`src/rtl/cdb_arbiter_if.sv`:
```
// Result-collection / common-data-bus bundle between the functional units and cdb_arbiter.
// The master modport is the arbiter side; the slave modport is the functional-unit side.
interface cdb_arbiter_if #(
    parameter int DATA_WIDTH = 64,
    parameter int N_SRC      = 4,
    parameter int RS_ID_W    = 3
);
    logic [N_SRC-1:0]            src_valid;
    logic [N_SRC*DATA_WIDTH-1:0] src_result;
    logic [N_SRC*RS_ID_W-1:0]    src_rs_id;
    logic [N_SRC-1:0]            retire;
    logic                        cdb_valid;
    logic [DATA_WIDTH-1:0]       cdb_result;
    logic [RS_ID_W-1:0]          cdb_rs_id;
    logic                        busy;

    modport master (
        input  src_valid, src_result, src_rs_id,
        output retire, cdb_valid, cdb_result, cdb_rs_id, busy
    );

    modport slave (
        output src_valid, src_result, src_rs_id,
        input  retire, cdb_valid, cdb_result, cdb_rs_id, busy
    );
endinterface

```
`src/rtl/cdb_arbiter.sv`:
```
// Round-robin arbiter broadcasting one functional-unit result per cycle on the CDB.
// Optional CDB_ARB_STATS_EN adds saturating broadcast/conflict counters.
module cdb_arbiter #(
    parameter int DATA_WIDTH = 64,
    parameter int N_SRC      = 4,
    parameter int RS_ID_W    = 3
) (
    input  logic          clk,
    input  logic          rst,
    cdb_arbiter_if.master cdb
`ifdef CDB_ARB_STATS_EN
    ,
    output logic [31:0]   stat_broadcasts_o,
    output logic [31:0]   stat_conflicts_o
`endif
);
    localparam int PTR_W = $clog2(N_SRC);
    localparam logic [PTR_W-1:0] LAST_SRC = PTR_W'(N_SRC - 1);

    logic [DATA_WIDTH-1:0] src_res_arr [N_SRC];
    logic [RS_ID_W-1:0]    src_id_arr  [N_SRC];

    logic [N_SRC-1:0]      retire_q, retire_d;
    logic                  cdb_valid_q;
    logic [DATA_WIDTH-1:0] cdb_result_q;
    logic [RS_ID_W-1:0]    cdb_rs_id_q;
    logic [PTR_W-1:0]      rr_ptr_q, rr_ptr_d;

    logic [N_SRC-1:0]      elig;
    logic                  grant;
    logic [PTR_W-1:0]      win;
    logic [PTR_W-1:0]      cand;
    int                    scan_idx;
    logic                  busy;

    for (genvar i = 0; i < N_SRC; i++) begin : g_unpack
        assign src_res_arr[i] = cdb.src_result[i*DATA_WIDTH +: DATA_WIDTH];
        assign src_id_arr[i]  = cdb.src_rs_id[i*RS_ID_W +: RS_ID_W];
    end

    // A source retired this cycle still shows its old result, so it is masked out.
    assign elig = cdb.src_valid & ~retire_q;

    always_comb begin
        grant    = 1'b0;
        win      = '0;
        cand     = '0;
        scan_idx = 0;
        for (int k = 0; k < N_SRC; k++) begin
            scan_idx = int'(rr_ptr_q) + k;
            if (scan_idx >= N_SRC) scan_idx = scan_idx - N_SRC;
            cand = scan_idx[PTR_W-1:0];
            if (!grant && elig[cand]) begin
                grant = 1'b1;
                win   = cand;
            end
        end
        retire_d = grant ? (N_SRC'(1) << win) : '0;
        rr_ptr_d = rr_ptr_q;
        if (grant) rr_ptr_d = (win == LAST_SRC) ? '0 : win + 1'b1;
    end

    assign busy = rst && ($countones(elig) > 1);

    // NOTE: state registers use non-blocking assignments so every flop samples pre-edge values.
    always_ff @(posedge clk or negedge rst) begin
        if (!rst) begin
            retire_q     <= '0;
            cdb_valid_q  <= 1'b0;
            cdb_result_q <= '0;
            cdb_rs_id_q  <= '0;
            rr_ptr_q     <= '0;
        end else begin
            retire_q    <= retire_d;
            cdb_valid_q <= grant;
            rr_ptr_q    <= rr_ptr_d;
            if (grant) begin
                cdb_result_q <= src_res_arr[win];
                cdb_rs_id_q  <= src_id_arr[win];
            end
        end
    end

    assign cdb.retire     = retire_q;
    assign cdb.cdb_valid  = cdb_valid_q;
    assign cdb.cdb_result = cdb_result_q;
    assign cdb.cdb_rs_id  = cdb_rs_id_q;
    assign cdb.busy       = busy;

`ifdef CDB_ARB_STATS_EN
    logic [31:0] stat_bcast_q, stat_conf_q;

    always_ff @(posedge clk or negedge rst) begin
        if (!rst) begin
            stat_bcast_q <= '0;
            stat_conf_q  <= '0;
        end else begin
            if (grant && stat_bcast_q != '1) stat_bcast_q <= stat_bcast_q + 32'd1;
            if (busy && stat_conf_q != '1)   stat_conf_q  <= stat_conf_q + 32'd1;
        end
    end

    assign stat_broadcasts_o = stat_bcast_q;
    assign stat_conflicts_o  = stat_conf_q;
`endif
endmodule
```
`src/flat_wrapper.sv`:
```
// flat-port wrapper written by rule: the top's interface ports become plain ports
module cdb_arbiter_flat 
#(
    parameter int DATA_WIDTH = 64,
    parameter int N_SRC      = 4,
    parameter int RS_ID_W    = 3
)
  (clk, rst, cdb_src_valid, cdb_src_result, cdb_src_rs_id, cdb_retire, cdb_cdb_valid, cdb_cdb_result, cdb_cdb_rs_id, cdb_busy);
  cdb_arbiter_if #(.DATA_WIDTH(DATA_WIDTH), .N_SRC(N_SRC), .RS_ID_W(RS_ID_W)) cdb_i ();
  input  logic clk;
  input  logic rst;
  input wire logic [$bits(cdb_i.src_valid)-1:0] cdb_src_valid;
  input wire logic [$bits(cdb_i.src_result)-1:0] cdb_src_result;
  input wire logic [$bits(cdb_i.src_rs_id)-1:0] cdb_src_rs_id;
  output wire logic [$bits(cdb_i.retire)-1:0] cdb_retire;
  output wire logic [$bits(cdb_i.cdb_valid)-1:0] cdb_cdb_valid;
  output wire logic [$bits(cdb_i.cdb_result)-1:0] cdb_cdb_result;
  output wire logic [$bits(cdb_i.cdb_rs_id)-1:0] cdb_cdb_rs_id;
  output wire logic [$bits(cdb_i.busy)-1:0] cdb_busy;
  assign cdb_i.src_valid = cdb_src_valid;
  assign cdb_i.src_result = cdb_src_result;
  assign cdb_i.src_rs_id = cdb_src_rs_id;
  assign cdb_retire = cdb_i.retire;
  assign cdb_cdb_valid = cdb_i.cdb_valid;
  assign cdb_cdb_result = cdb_i.cdb_result;
  assign cdb_cdb_rs_id = cdb_i.cdb_rs_id;
  assign cdb_busy = cdb_i.busy;
  cdb_arbiter #(.DATA_WIDTH(DATA_WIDTH), .N_SRC(N_SRC), .RS_ID_W(RS_ID_W)) u_core (.clk(clk), .rst(rst), .cdb(cdb_i));
endmodule
```
`config.mk`:
```
export PLATFORM = ihp-sg13g2
export DESIGN_NAME = cdb_arbiter_flat
export DESIGN_NICKNAME = d
export VERILOG_FILES = /design/src/rtl/cdb_arbiter_if.sv /design/src/rtl/cdb_arbiter.sv /design/src/flat_wrapper.sv
export SDC_FILE = /design/constraint.sdc
export NUM_CORES = 1
export LEC_CHECK = 0
export ABC_AREA = 1
export BUFFER_PORTS_ARGS = -buffer_cell sg13g2_buf_4
export CAP_MARGIN = 10
export CORE_MARGIN = 20
export CORE_UTILIZATION = 45
export DETAILED_ROUTE_END_ITERATION = 8
export GPL_TIMING_DRIVEN = 0
export PLACE_DENSITY = 0.79
export SLEW_MARGIN = 20
export SYNTH_ARGS = -nofsm -noshare
export SYNTH_HDL_FRONTEND = slang
export SYNTH_SLANG_ARGS = --single-unit
export TNS_END_PERCENT = 10
```
`constraint.sdc`:
```
create_clock -name clk -period 1.5 [get_ports clk]
set_input_delay 0.15 -clock clk [delete_from_list [all_inputs] [get_ports clk]]
set_output_delay 0.15 -clock clk [all_outputs]
set_load 0.02 [all_outputs]
```
* Word-level counts from Yosys, hierarchy flattened
Index checks and enable logic that the tools add are counted.
** Storage, ports and cells
- Register bits after elaboration :: 74
- Output and inout port bits :: 73
** Cells by class
- Add/sub/neg operators :: 11
- $lt $le $gt $ge :: 10
- Equal/unequal tests :: 1
- Shifts and indexed selects :: 1
- Muxes and demuxes :: 28
- Bitwise gates (word level) :: 3
- Reductions and logical operators :: 7
** Operator list (number)
- binary-select mux 64 bit (select 2 bit) :: 1
- 2-to-1 mux 64 bit :: 2
- adder 32 bit :: 1
- > comparator 32 x 2 -> 1 bit (second input constant) :: 1
- 2-to-1 mux 2 bit :: 9
- >= comparator 3 bit (second input constant) :: 4
- less-than comparator 2 x 3 -> 1 bit (second input constant) :: 4
- binary-select mux 1 bit (select 2 bit) :: 4
- 2-to-1 mux 1 bit :: 8
- subtractor 2 x 1 -> 2 bit (second input constant) :: 4
- adder 2 x 2 -> 3 bit (second input constant) :: 2
- binary-select mux 3 bit (select 2 bit) :: 1
- 2-to-1 mux 3 bit :: 2
- adder 1 x 1 -> 2 bit :: 2
- bitwise AND 4 bit :: 1
- logical AND 1 bit :: 4
- 2-to-1 mux 4 bit :: 1
- inverter 4 bit :: 1
- << shifter 1 x 2 -> 4 bit (first input constant) :: 1
- adder 2 x 1 -> 3 bit (second input constant) :: 1
- >= comparator 2 x 3 -> 1 bit (second input constant) :: 1
- zero test 1 bit :: 3
- inverter 2 -> 3 bit :: 1
- adder 2 x 1 -> 2 bit (second input constant) :: 1
- equality test 2 bit (second input constant) :: 1

* Depth between registers and ports, before layout
Gate-level depths: netlist (run 1).
- Depth after elaboration :: 18
- Depth in mapped cells :: 17

* Worst setup path before layout (run 1)
Ideal clock, no wire load.
- Path type :: flip-flop to flip-flop
- Start point :: reg u_core.rr_ptr_q[0]
- End point :: reg u_core.cdb_result_q[54], in the netlist u_core.cdb.cdb_result[54]
- Data arrival time :: 1257 ps
- Slack :: 125 ps
- Stages on the path, launching flop included :: 15
- Path buffers :: 4
- Period minus slack after synthesis :: 1375 ps
- Cell sequence :: dfrbpq_1 -> buf_8 -> xor2_1 -> nand3_1 -> nand2_1 -> nand3_1 -> nand2_1 -> nand2_1 -> buf_8 -> nor2_2 -> buf_8 -> buf_8 -> a21oi_2 -> nor2b_1 -> nor2b_2
** On the way
- Cells in the longest elaborated chain, start to end :: 18
- Elaborated cells between the ends (all ways) :: 41
- Those cells by class :: add/sub: 7; order compare: 4; mux: 23; bitwise: 1; reduce/logical: 6
** Ends and longest elaborated chain
- start, declared :: line cdb_arbiter.sv:27 : logic [PTR_W-1:0] rr_ptr_q, rr_ptr_d;
- start signal, assigned :: line cdb_arbiter.sv:76 : rr_ptr_q <= rr_ptr_d;
- parallel branches: the longest is 18 deep, another holds adder 2 x 1 -> 3 bit
- end signal, assigned :: line cdb_arbiter.sv:78 : cdb_result_q <= src_res_arr[win];
- end, declared :: line cdb_arbiter.sv:25 : logic [DATA_WIDTH-1:0] cdb_result_q;
Several ways; the timed one is not identified. The select of a mux whose other input is x is not followed.
A chain may end at the register's enable or synchronous reset.

* Final worst setup path (run 1)
- Start point :: reg u_core.rr_ptr_q[0]
- End point :: reg u_core.cdb_result_q[29], in the netlist u_core.cdb.cdb_result[29]
The elaborated chain is that of the path after synthesis.

==> results of run 1 <==
Yosys cell counts:
cell | n | area [um^2]
a221oi_1 | 1 | 14.52
o21ai_1 | 2 | 18.14
and3_1 | 1 | 12.70
nand4_1 | 1 | 10.89
buf_1 | 22 | 159.7
dfrbpq_1 | 74 | 3625
inv_1 | 14 | 76.20
inv_8 | 1 | 18.14
nand2b_1 | 68 | 616.9
nor3_1 | 2 | 18.14
xnor2_1 | 1 | 14.52
a21oi_2 | 10 | 145.2
nand2_1 | 83 | 602.4
nand3b_1 | 1 | 12.70
xor2_1 | 1 | 14.52
nand2_2 | 6 | 65.32
nand3_1 | 214 | 1941
a21oi_1 | 21 | 190.5
buf_4 | 11 | 159.7
buf_2 | 19 | 172.4
nor2b_2 | 10 | 127.0
nor2_1 | 46 | 333.8
nor2b_1 | 167 | 1515
buf_8 | 10 | 235.9
nor2_2 | 4 | 43.55
worst max-delay path by stage:
stage / startpoint / to / slack, ns / depth (start not counted)
4_1_cts: u_core.rr_ptr_q[0] / u_core.cdb.cdb_result[17] / -0.17 / 16
5_1_grt: u_core.rr_ptr_q[0] / u_core.cdb.cdb_result[29] / -0.37 / 16
3_3_place_gp: u_core.rr_ptr_q[0] / u_core.cdb.cdb_result[55] / -0.12 / 13
2_1_floorplan: u_core.rr_ptr_q[0] / u_core.cdb.cdb_result[54] / 0.12 / 14
6_report: u_core.rr_ptr_q[0] / u_core.cdb.cdb_result[29] / -0.27 / 13
3_5_place_dp: u_core.rr_ptr_q[0] / u_core.cdb.cdb_result[52] / -0.87 / 17
tightest hold or removal path, delay by kind of cell:
kind | cells | cell delay, ns
AND/OR/NAND/NOR | 2 | 0.13
buffers and inverters | 1 | 0.06
AO/OA/AOI/OAI | 1 | 0.06
area by class of cell:
type,count,area share
plain buffers,59,0.05725
clock buffers,17,0.04055
flip-flops and latches,74,0.1963
multi-input cells,639,0.3219
repair buffers,444,0.3764
inverters,15,0.005892
clock inverters,6,0.001767
layer usage:
layer | routed length (um) | vias to the layer above | GRT usage
Metal5 | 20 | - | 0
Metal4 | 3039 | 8 | 0.008437
Metal3 | 19070 | 393 | 0.2425
Metal2 | 21120 | 3396 | 0.3731
Metal1 | - | 3584 | -
what timing repair did:
action / in CTS / in global routing
pin swaps: 25 / 18
setup buffers: 22 / 6
resized for setup: 206 / 73
setup endpoints to repair: 73 / 71
flip-flops by register name (all words and copies together) (netlist names):
signal                 cells
u_core.cdb.cdb_valid       1
u_core.rr_ptr_q            2
u_core.cdb.retire          4
u_core.cdb.cdb_result     64
u_core.cdb.cdb_rs_id       3
stage by stage:
stage | util | hold WS [ns] | setup TNS, ns | setup WS [ns] | area (um^2)
5_1_grt | 0.8369 | 0.1004 | -20.14 | -0.3678 | 18480
6_report | 0.8369 | 0.1275 | -12.11 | -0.2724 | 18480
4_1_cts | 0.8124 | 0.1048 | -7.809 | -0.1659 | 17940
2_1_floorplan | - | 0.2470 | 0 | 0.1248 | 10140
3_5_place_dp | 0.7100 | 0.3444 | -49.31 | -0.8654 | 15670
3_3_place_gp | 0.6870 | 0.3424 | -4.200 | -0.1191 | 15170
cells by family after synthesis:
logic type,count (synthesis),share of synthesized area
xor+xnor,2,0.002862
simple gates,603,0.5224
buf+inv,77,0.08102
compound gates,34,0.03631
flops,74,0.3574
==> out/qor.yml, run 1 <==
cells_and_area:
  final_cell_count_no_fill: 1254
  multi_input_area_um2: 5948
  final_common_cell: "buf_4"
  diodes: 0
  drive_above_1_share: 0.4593
  fillers: 805
  regArea_um2: 3627
  area_delta_synth_final_pct: 82.15
  nets: 1524
  final_cell_mix: "buf_4 (367), nand3_1 (214), nor2b_1 (147)"
yosys:
  syn-cell-area_um2: 10140
  avgSynthCellArea_um2: 12.84
  synth_cell_type_count: 25
  netlist_instances: 790
  seq_area_frac_synth: 0.3574
  yosys_warnings: 1
  ys_ff_latch: 74
  synth.net_count: 1064
drt:
  wirelength_um: 43250
  drt-wirelength-per-cell_um: 34.49
  antenna_left: 0
  vias: 7381
  drt-initial-drc-count: 496
  drc: 0
  via_per_inst: 5.886
  first_pass_iters: 5
hold_path:
  holdCritStartpoint: "cdb_src_result[113]"
  hold_path.class: "in -> reg"
  worstHoldEndpoint: "u_core.cdb.cdb_result[49]"
  hold_depth: 4
sta:
  setup_viol: 69
  fin_crit_sh: 1.182
  skew_ns: 0.009103
  rsz0062_at_grt: "yes"
  setup_ws_ns: -0.2724
  slew_violations: 0
  period_minus_slack_ns: 1.772
  max_slew_margin: 0.8842
  hold_violations: 0
  drv_fanout: 1
  worst_pin_slew_ns: 0.2904
  max_freq_mhz: 564.2
critical_path:
  slowest_delay_ns: 0.21
  end_kind: "register"
  r2r_cells: 13
  r2r-end: "u_core.cdb.cdb_result[29]"
  regToRegSetupSlack_ns: -0.27
  slowest_stage: "dfrbpq_2"
  cp_num_buf_inv: 3
  crit_family: "simple AND/OR/NAND/NOR gates"
  cp_cell_sequence: "buf_16, xor2_1, nand3_1, nand2_2, nand3b_1, nor2b_2, nor2_2, buf_2, buf_4, nand2_1, nand3_1, nor2b_1, nor2b_1"
  crit_type: "reg -> reg"
  critical_path_required_ns: 1.67
  critPathArrivalTime_ns: 1.95
  reg2reg_from: "u_core.rr_ptr_q[0]"
  start_kind: "register"
  path_max_fanout: 8
clocking:
  clkSlewWorstSetupHoldPaths_ns: 0.03
  htree_num_levels: 4
  cts_buffer_depth: 2
  cts_root_buffer: "buf_8"
  cts_tree: "done"
  insertion_delay_ns: 0.30
  cts_made_buffers: 17
  cts.sinks: 74
  postCtsHoldBufs: 0
place:
  port_buffers: 346
  dp_cells: 1206
  routabilityCongestion: 0.6227
  hpwl_um: 33290
die:
  core_um2: 22080
  fp.dieH_um: 190.1
  die_x_um: 190.1
  ios: 347
  tap-cell-count: 0
  start_util: 0.4595
  num_rows: 39
  fp.dieArea_um2: 36150
status:
  failed_checks: "fanout limit, setup timing"
  run_status: "complete, but fails checks"
global_routing:
  gr-usage-all-layers: 0.1520
  grt_pass1_wl_um: 59340
  grt_max_degree: 17
  grt_overflow: 0
  antenna_found_initial: 0
  first_global_vias: 7259
flow_run:
  drv_cap: 0
Power of run 1 is not shown: default switching activity piles up to over one toggle a cycle in this logic, so the estimate is an artifact.
==> run 2, diff against run 1 <==
--- a/config.mk
+++ b/config.mk
@@ -5,14 +5,16 @@
 export SDC_FILE = /design/constraint.sdc
 export NUM_CORES = 1
 export LEC_CHECK = 0
-export ABC_AREA = 1
+export ABC_AREA = 0
 export BUFFER_PORTS_ARGS = -buffer_cell sg13g2_buf_4
 export CAP_MARGIN = 10
+export CORE_ASPECT_RATIO = 2
 export CORE_MARGIN = 20
 export CORE_UTILIZATION = 45
 export DETAILED_ROUTE_END_ITERATION = 8
 export GPL_TIMING_DRIVEN = 0
-export PLACE_DENSITY = 0.79
+export PLACE_DENSITY = 0.83
+export REMOVE_ABC_BUFFERS = 1
 export SLEW_MARGIN = 20
 export SYNTH_ARGS = -nofsm -noshare
 export SYNTH_HDL_FRONTEND = slang
==> out/qor.yml, run 2 <==
power_and_ir_drop:
  power_density_nw_per_um2: 936.4
  leakage_nw: 399.3
  ir_worst_vdd_mv: 22.44
global_routing:
  grt_pass1_wl_um: 42180  # -29%
  first_global_vias: 4782  # -34%
  antenna_found_initial: 0  # unchanged
  grt_max_degree: 17  # unchanged
  gr-usage-all-layers: 0.1266  # -0.02542
  grt_overflow: 0  # unchanged
critical_path:
  cp_common_cell: "buf_4"
  regToRegSetupSlack_ns: 0.04  # +0.31 ns
  critical_path_required_ns: 1.68  # about the same
  slowest_delay_ns: 0.26  # +0.05 ns
  r2r_cells: 8  # -5
  critPathArrivalTime_ns: 1.64  # -0.31 ns
  cp_cell_sequence: "nor2b_2, nand3b_1, nand4_1, buf_4, buf_4, buf_8, mux4_1, mux2_1"
  cp_num_buf_inv: 3  # unchanged
  start_kind: "register"
  crit_family: "buffers and inverters"
  path_max_fanout: 8  # unchanged
  slowest_stage: "mux4_1"
  r2r-end: "u_core.cdb.cdb_result[7]"
  end_kind: "register"
  reg2reg_from: "u_core.cdb.retire[0]"
  crit_type: "reg -> reg"
yosys:
  yosys_warnings: 1  # unchanged
  synth_area_leader_cell: "dfrbpq_1"
  synth_top_area_frac: 0.4239  # +0.06658
  synth_common_cells: "mux2_1 (83), dfrbpq_1 (74), inv_1 (66), mux4_1 (51), nor2_1 (19)"
  ys_ff_latch: 74  # unchanged
  syn-cell-area_um2: 8551  # -16%
  dominantRegCellSynth: "dfrbpq_1"
  yosysMostFrequentCell: "mux2_1"
  synth_cell_type_count: 26  # +4.0%
  seq_area_frac_synth: 0.4239  # +0.06658
  netlist_instances: 367  # -54%
  avgSynthCellArea_um2: 23.30  # +81%
  synth_area_leaders: "dfrbpq_1 (42%), mux4_1 (23%), mux2_1 (18%), inv_1 (4.2%), a221oi_1 (2.7%)"
hold_path:
  holdCritStartpoint: "cdb_src_result[156]"
  hold_path.class: "in -> reg"
  hold_depth: 4  # unchanged
  worstHoldEndpoint: "u_core.cdb.cdb_result[28]"
cells_and_area:
  drive_above_1_share: 0.5303  # +0.07099
  area_delta_synth_final_pct: 72.31
  final_cell_mix: "buf_4 (362), mux2_1 (83), dfrbpq_1 (72)"
  final_cell_count_no_fill: 775  # -38%
  fillers: 675  # -16%
  diodes: 0  # unchanged
  post-route-util: 0.8041  # -0.03289
  nets: 1045  # -31%
  final_common_cell: "buf_4"
  largest_reg_flops: 64  # unchanged
die:
  fp.dieH_um: 235.0  # +24%
  fp.dieArea_um2: 32300  # -11%
  die_x_um: 137.5  # -28%
  tap-cell-count: 0  # unchanged
  core_um2: 18330  # -17%
  num_rows: 50  # +28%
  ios: 347  # unchanged
  start_util: 0.4666  # +0.007150
place:
  hpwl_um: 26270  # -21%
  dp_cells: 740  # -39%
  routabilityCongestion: 0.6534  # +4.9%
  port_buffers: 346  # unchanged
sta:
  slew_violations: 0  # unchanged
  setup_viol: 0  # -100%
  rsz0062_at_grt: "yes"
  worst_pin_slew_ns: 0.2521  # -0.03821 ns
  fin_crit_sh: 0.9764  # -0.2052
  hold_violations: 0  # unchanged
  period_minus_slack_ns: 1.465  # -0.3078 ns
  setup_tns_ns: 0  # +12.11 ns
  max_slew_margin: 0.8994  # +0.01524
  drv_fanout: 1  # unchanged
  hold_ws_ns: 0.1137  # -0.01371 ns
  max_freq_mhz: 682.8  # +21%
  skew_ns: 0.003525  # -0.005578 ns
drt:
  wl_metal4_um: 792  # -74%
  via_per_inst: 5.822  # -1.1%
  drt-initial-drc-count: 315  # -36%
  drt-wirelength-per-cell_um: 38.71  # +12%
  top_layer: "Metal4"
  antenna_left: 0  # unchanged
  wl_metal2_um: 17100  # -19%
  dr_wl_metal3_um: 12100  # -37%
  drc: 0  # unchanged
  vias: 4512  # -39%
  first_pass_iters: 4  # -1
  wirelength_um: 30000  # -31%
clocking:
  htree_num_levels: 4  # unchanged
  cts_tree: "done"
  insertion_delay_ns: 0.30  # about the same
  clkSlewWorstSetupHoldPaths_ns: 0.03  # about the same
  cts_made_buffers: 17  # unchanged
  cts_root_buffer: "buf_8"
  cts_buffer_depth: 2  # unchanged
  cts.sinks: 74  # unchanged
status:
  failed_checks: "fanout limit"
  run_status: "complete, but fails checks"
flow_run:
  drv_cap: 0  # unchanged
## run 2: cell count changes after synthesis, sizes merged, moves of 31 or more
| cell | delta |
|---|---|
| nand3 | -211 |
| nand2 | -88 |
| buf | -34 |
| mux4 | +51 |
| nand2b | -63 |
| inv | +51 |
| nor2 | -31 |
| nor2b | -173 |
| mux2 | +83 |
## run 2: worst max path at each step
stage                                     from                   endpoint  slack (ns)  depth (start not counted)
after floorplan           u_core.cdb.retire[0]   u_core.cdb.cdb_result[0]       -4.04                          5
after global placement        cdb_src_valid[1]   u_core.cdb.cdb_result[7]       -5.56                          6
after detailed placement      cdb_src_valid[0]  u_core.cdb.cdb_result[37]       -0.61                         10
after CTS                 u_core.cdb.retire[0]  u_core.cdb.cdb_result[49]       -0.05                          8
after global routing      u_core.cdb.retire[3]  u_core.cdb.cdb_result[55]       -0.03                          8
final                     u_core.cdb.retire[0]   u_core.cdb.cdb_result[7]        0.04                          8
## run 2: through the flow
step           instance area (um^2)  worst slack, ns  power, W
3_3_place_gp                  13140           -5.561  0.009075
4_1_cts                       14500         -0.05256   0.01358
6_report                      14730          0.03547   0.01380
2_1_floorplan                  8118           -4.038  0.007404
5_1_grt                       14730         -0.02745   0.01434
3_5_place_dp                  13540          -0.6136   0.01105
## run 2: cell families after synthesis
family | synth area share
multiplexers | 0.4034
buffers and inverters | 0.09272
flip-flops | 0.4239
AND/OR/NAND/NOR | 0.04583
AO/OA/AOI/OAI | 0.03416
## run 2: where the power goes
group | total [W] | internal, W | switching, W
Clock | 0.00228 | 0.00161 | 0.000669
Sequential | 0.00447 | 0.00409 | 0.000382
Combinational | 0.00705 | 0.00435 | 0.00271
Total | 0.0138 | 0.0100 | 0.00376
## run 2: repair_timing
| item | in CTS | in global routing |
|---|---|---|
| pin swaps | 2 | 8 |
| endpoints found under the hold margin | 0 | 0 |
| gates resized for setup | 49 | 30 |
| endpoints found under the setup margin | 68 | 55 |
| setup buffers | 5 | 10 |
| hold buffers | 0 | 0 |
## run 2: worst reg2reg max path: stages (launching register included)
cell and delay, ns:
dfrbpq_2 0.20, nor2b_2 0.07, nand3b_1 0.16, nand4_1 0.11, buf_4 0.12, buf_4 0.16
buf_8 0.14, mux4_1 0.26, mux2_1 0.12
## run 2: layout make-up
cell class / instances / area [um^2] / area share
flip-flops and latches: 74 / 3629 / 0.2463
clock inverters: 6 / 32.66 / 0.002216
clock buffers: 17 / 749.3 / 0.05086
repair buffers: 413 / 5806 / 0.3940
multi-input cells: 199 / 4157 / 0.2821
inverters: 66 / 361.1 / 0.02450
## run 2: per-layer routing
layer   vias to the layer above  track usage
Metal1                     2272            -
Metal2                     2140       0.3501
Metal3                      100       0.1767
Metal4                        0     0.003651
Metal5                        -            0
Note: power is estimated with default switching activity, not from simulation.
==> run 3, diff against run 2 <==
==> constraint.sdc (replaced) <==
create_clock -name clk -period 1.8 [get_ports clk]
set_input_delay 0.18 -clock clk [delete_from_list [all_inputs] [get_ports clk]]
set_output_delay 0.18 -clock clk [all_outputs]
set_load 0.02 [all_outputs]
==> out/qor.yml, run 3 (synthesis gave the netlist of run 2 again) <==
cells_and_area:
  final_common_cell: "buf_4"
  final_cell_mix: "buf_4 (353), mux2_1 (83), dfrbpq_1 (74)"
  diodes: 0  # unchanged
  area_delta_synth_final_pct: 68.30
  drive_above_1_share: 0.5092  # -0.02114
  final_area_um2: 14390  # -2.3%
  nets: 1032  # -1.2%
  largest_reg_flops: 64  # unchanged
hold_path:
  hold_path.class: "in -> reg"
  hold_depth: 4  # unchanged
  worstHoldEndpoint: "u_core.cdb.cdb_result[28]"
  holdCritStartpoint: "cdb_src_result[156]"
critical_path:
  start_kind: "register"
  r2r-end: "u_core.cdb.cdb_result[8]"
  crit_family: "buffers and inverters"
  r2r_cells: 8  # unchanged
  reg2reg_from: "u_core.cdb.retire[0]"
  cp_num_buf_inv: 3  # unchanged
  slowest_stage: "mux4_1"
  regToRegSetupSlack_ns: 0.12  # +0.08 ns
  critPathArrivalTime_ns: 1.86  # +0.22 ns
  end_kind: "register"
  critical_path_required_ns: 1.98  # +0.30 ns
  path_max_fanout: 8  # unchanged
  cp_cell_sequence: "nor2b_2, nand3b_1, nand4_1, buf_1, buf_2, buf_4, mux4_1, mux2_1"
  slowest_delay_ns: 0.27  # about the same
  crit_type: "reg -> reg"
sta:
  max_freq_mhz: 595.4  # -13%
  slew_violations: 0  # unchanged
  max_slew_margin: 0.8900  # -0.009472
  skew_ns: 0.004200  # +0.0006745 ns
  fin_crit_sh: 0.9331  # -0.04322
  worst_pin_slew_ns: 0.2759  # +0.02375 ns
  hold_violations: 0  # unchanged
  period_minus_slack_ns: 1.680  # +0.2151 ns
  rsz0062_at_grt: "no"
  setup_viol: 0  # unchanged
  drv_fanout: 1  # unchanged
  setup_tns_ns: 0  # unchanged
drt:
  first_pass_iters: 4  # unchanged
  drt-initial-drc-count: 308  # -2.2%
  antenna_left: 0  # unchanged
  drt-wirelength-per-cell_um: 39.05  # +0.89%
  drc: 0  # unchanged
  wirelength_um: 29760  # -0.81%
  via_per_inst: 5.892  # +1.2%
  vias: 4490  # -0.49%
status:
  failed_checks: "fanout limit"
  run_status: "complete, but fails checks"
die:
  fp.dieArea_um2: 32300  # unchanged
  ios: 347  # unchanged
  start_util: 0.4666  # unchanged
  die_x_um: 137.5  # unchanged
  core_um2: 18330  # unchanged
  fp.dieH_um: 235.0  # unchanged
  num_rows: 50  # unchanged
  tap-cell-count: 0  # unchanged
clocking:
  cts_root_buffer: "buf_8"
  cts_buffer_depth: 2  # unchanged
  insertion_delay_ns: 0.30  # about the same
  post_cts.repair.setup_buffers: 0  # -5
  postCtsHoldBufs: 0  # unchanged
  clkSlewWorstSetupHoldPaths_ns: 0.03  # about the same
  cts_tree: "done"
  cts.sinks: 74  # unchanged
  cts_made_buffers: 17  # unchanged
  htree_num_levels: 4  # unchanged
power_and_ir_drop:
  leakage_nw: 409.2  # +2.5%
  power_density_nw_per_um2: 774.4  # -17%
  total_power_w: 0.01114  # -19%
  ir_worst_vdd_mv: 19.86  # -11%
place:
  port_buffers: 346  # unchanged
  placedInstanceArea_um2: 13540  # unchanged
  hpwl_um: 26270  # unchanged
  routabilityCongestion: 0.6534  # unchanged
global_routing:
  gr-usage-all-layers: 0.1266  # about the same
  grt_overflow: 0  # unchanged
  grt_pass1_wl_um: 42110  # -0.17%
  first_global_vias: 4760  # -0.46%
  grt_max_degree: 17  # unchanged
  antenna_found_initial: 0  # unchanged
flow_run:
  drv_cap: 0  # unchanged
## run 3: cell count changes in the layout (fill, tap and decap cells not counted), moves of 3 or more
cell / before / now
buf_2: 10 / 15
buf_4: 362 / 353
buf_8: 11 / 1
nand2b_1: 1 / 4
nand2b_2: 4 / 1
## run 3: final cells by class
| type | count | area [um^2] |
|---|---|---|
| Sequential cell | 74 | 3625 |
| Timing Repair Buffer | 400 | 5492 |
| Fill cell | 707 | 3934 |
| Clock buffer | 17 | 749.3 |
| Inverter | 66 | 359.3 |
| Clock inverter | 6 | 32.66 |
| Multi-Input combinational cell | 199 | 4133 |
## run 3: how the worst max path moves through the flow
stage	start	endpoint	slack [ns]	cells past startpoint
2_1_floorplan	u_core.cdb.retire[0]	u_core.cdb.cdb_result[0]	-3.74	5
6_report	u_core.cdb.retire[0]	u_core.cdb.cdb_result[8]	0.12	8
3_5_place_dp	cdb_src_valid[0]	u_core.cdb.cdb_result[37]	-0.34	10
3_3_place_gp	cdb_src_valid[1]	u_core.cdb.cdb_result[7]	-5.29	6
4_1_cts	u_core.cdb.retire[0]	u_core.cdb.cdb_result[27]	0.0009	9
5_1_grt	u_core.cdb.retire[0]	u_core.cdb.cdb_result[53]	0.02	9
## run 3: report_power, final
group	switching [W]	internal, W
logic	0.00220	0.00333
clock network	0.000557	0.00134
registers	0.000312	0.00340
## run 3: routing by layer
metal / track usage / vias up / routed length (um)
Metal3: 0.1768 / 110 / 12070
Metal5: 0 / - / 1
Metal1: - / 2248 / -
Metal2: 0.3507 / 2130 / 16800
Metal4: 0.002775 / 2 / 885
## run 3: what timing repair did
item                                    CTS  global route
pin swaps                                 0             0
gates resized for setup                  13            16
endpoints found under the setup margin   38            41
## run 3: tightest hold or removal path: stages
cell      delay, ns
buf_4          0.06
inv_1          0.03
mux2_1         0.08
a221oi_1       0.05
## run 3: per-stage QoR
stage / hold WS [ns] / utilization / setup WS, ns / cells
after floorplan: 0.2770 / - / -3.738 / 339
after global placement: 0.3018 / 0.7170 / -5.291 / 685
after detailed placement: 0.3014 / 0.7388 / -0.3436 / 740
after CTS: 0.1277 / 0.7830 / 0.0009019 / 763
after global routing: 0.1242 / 0.7853 / 0.02081 / 762
final: 0.1436 / 0.7853 / 0.1204 / 762
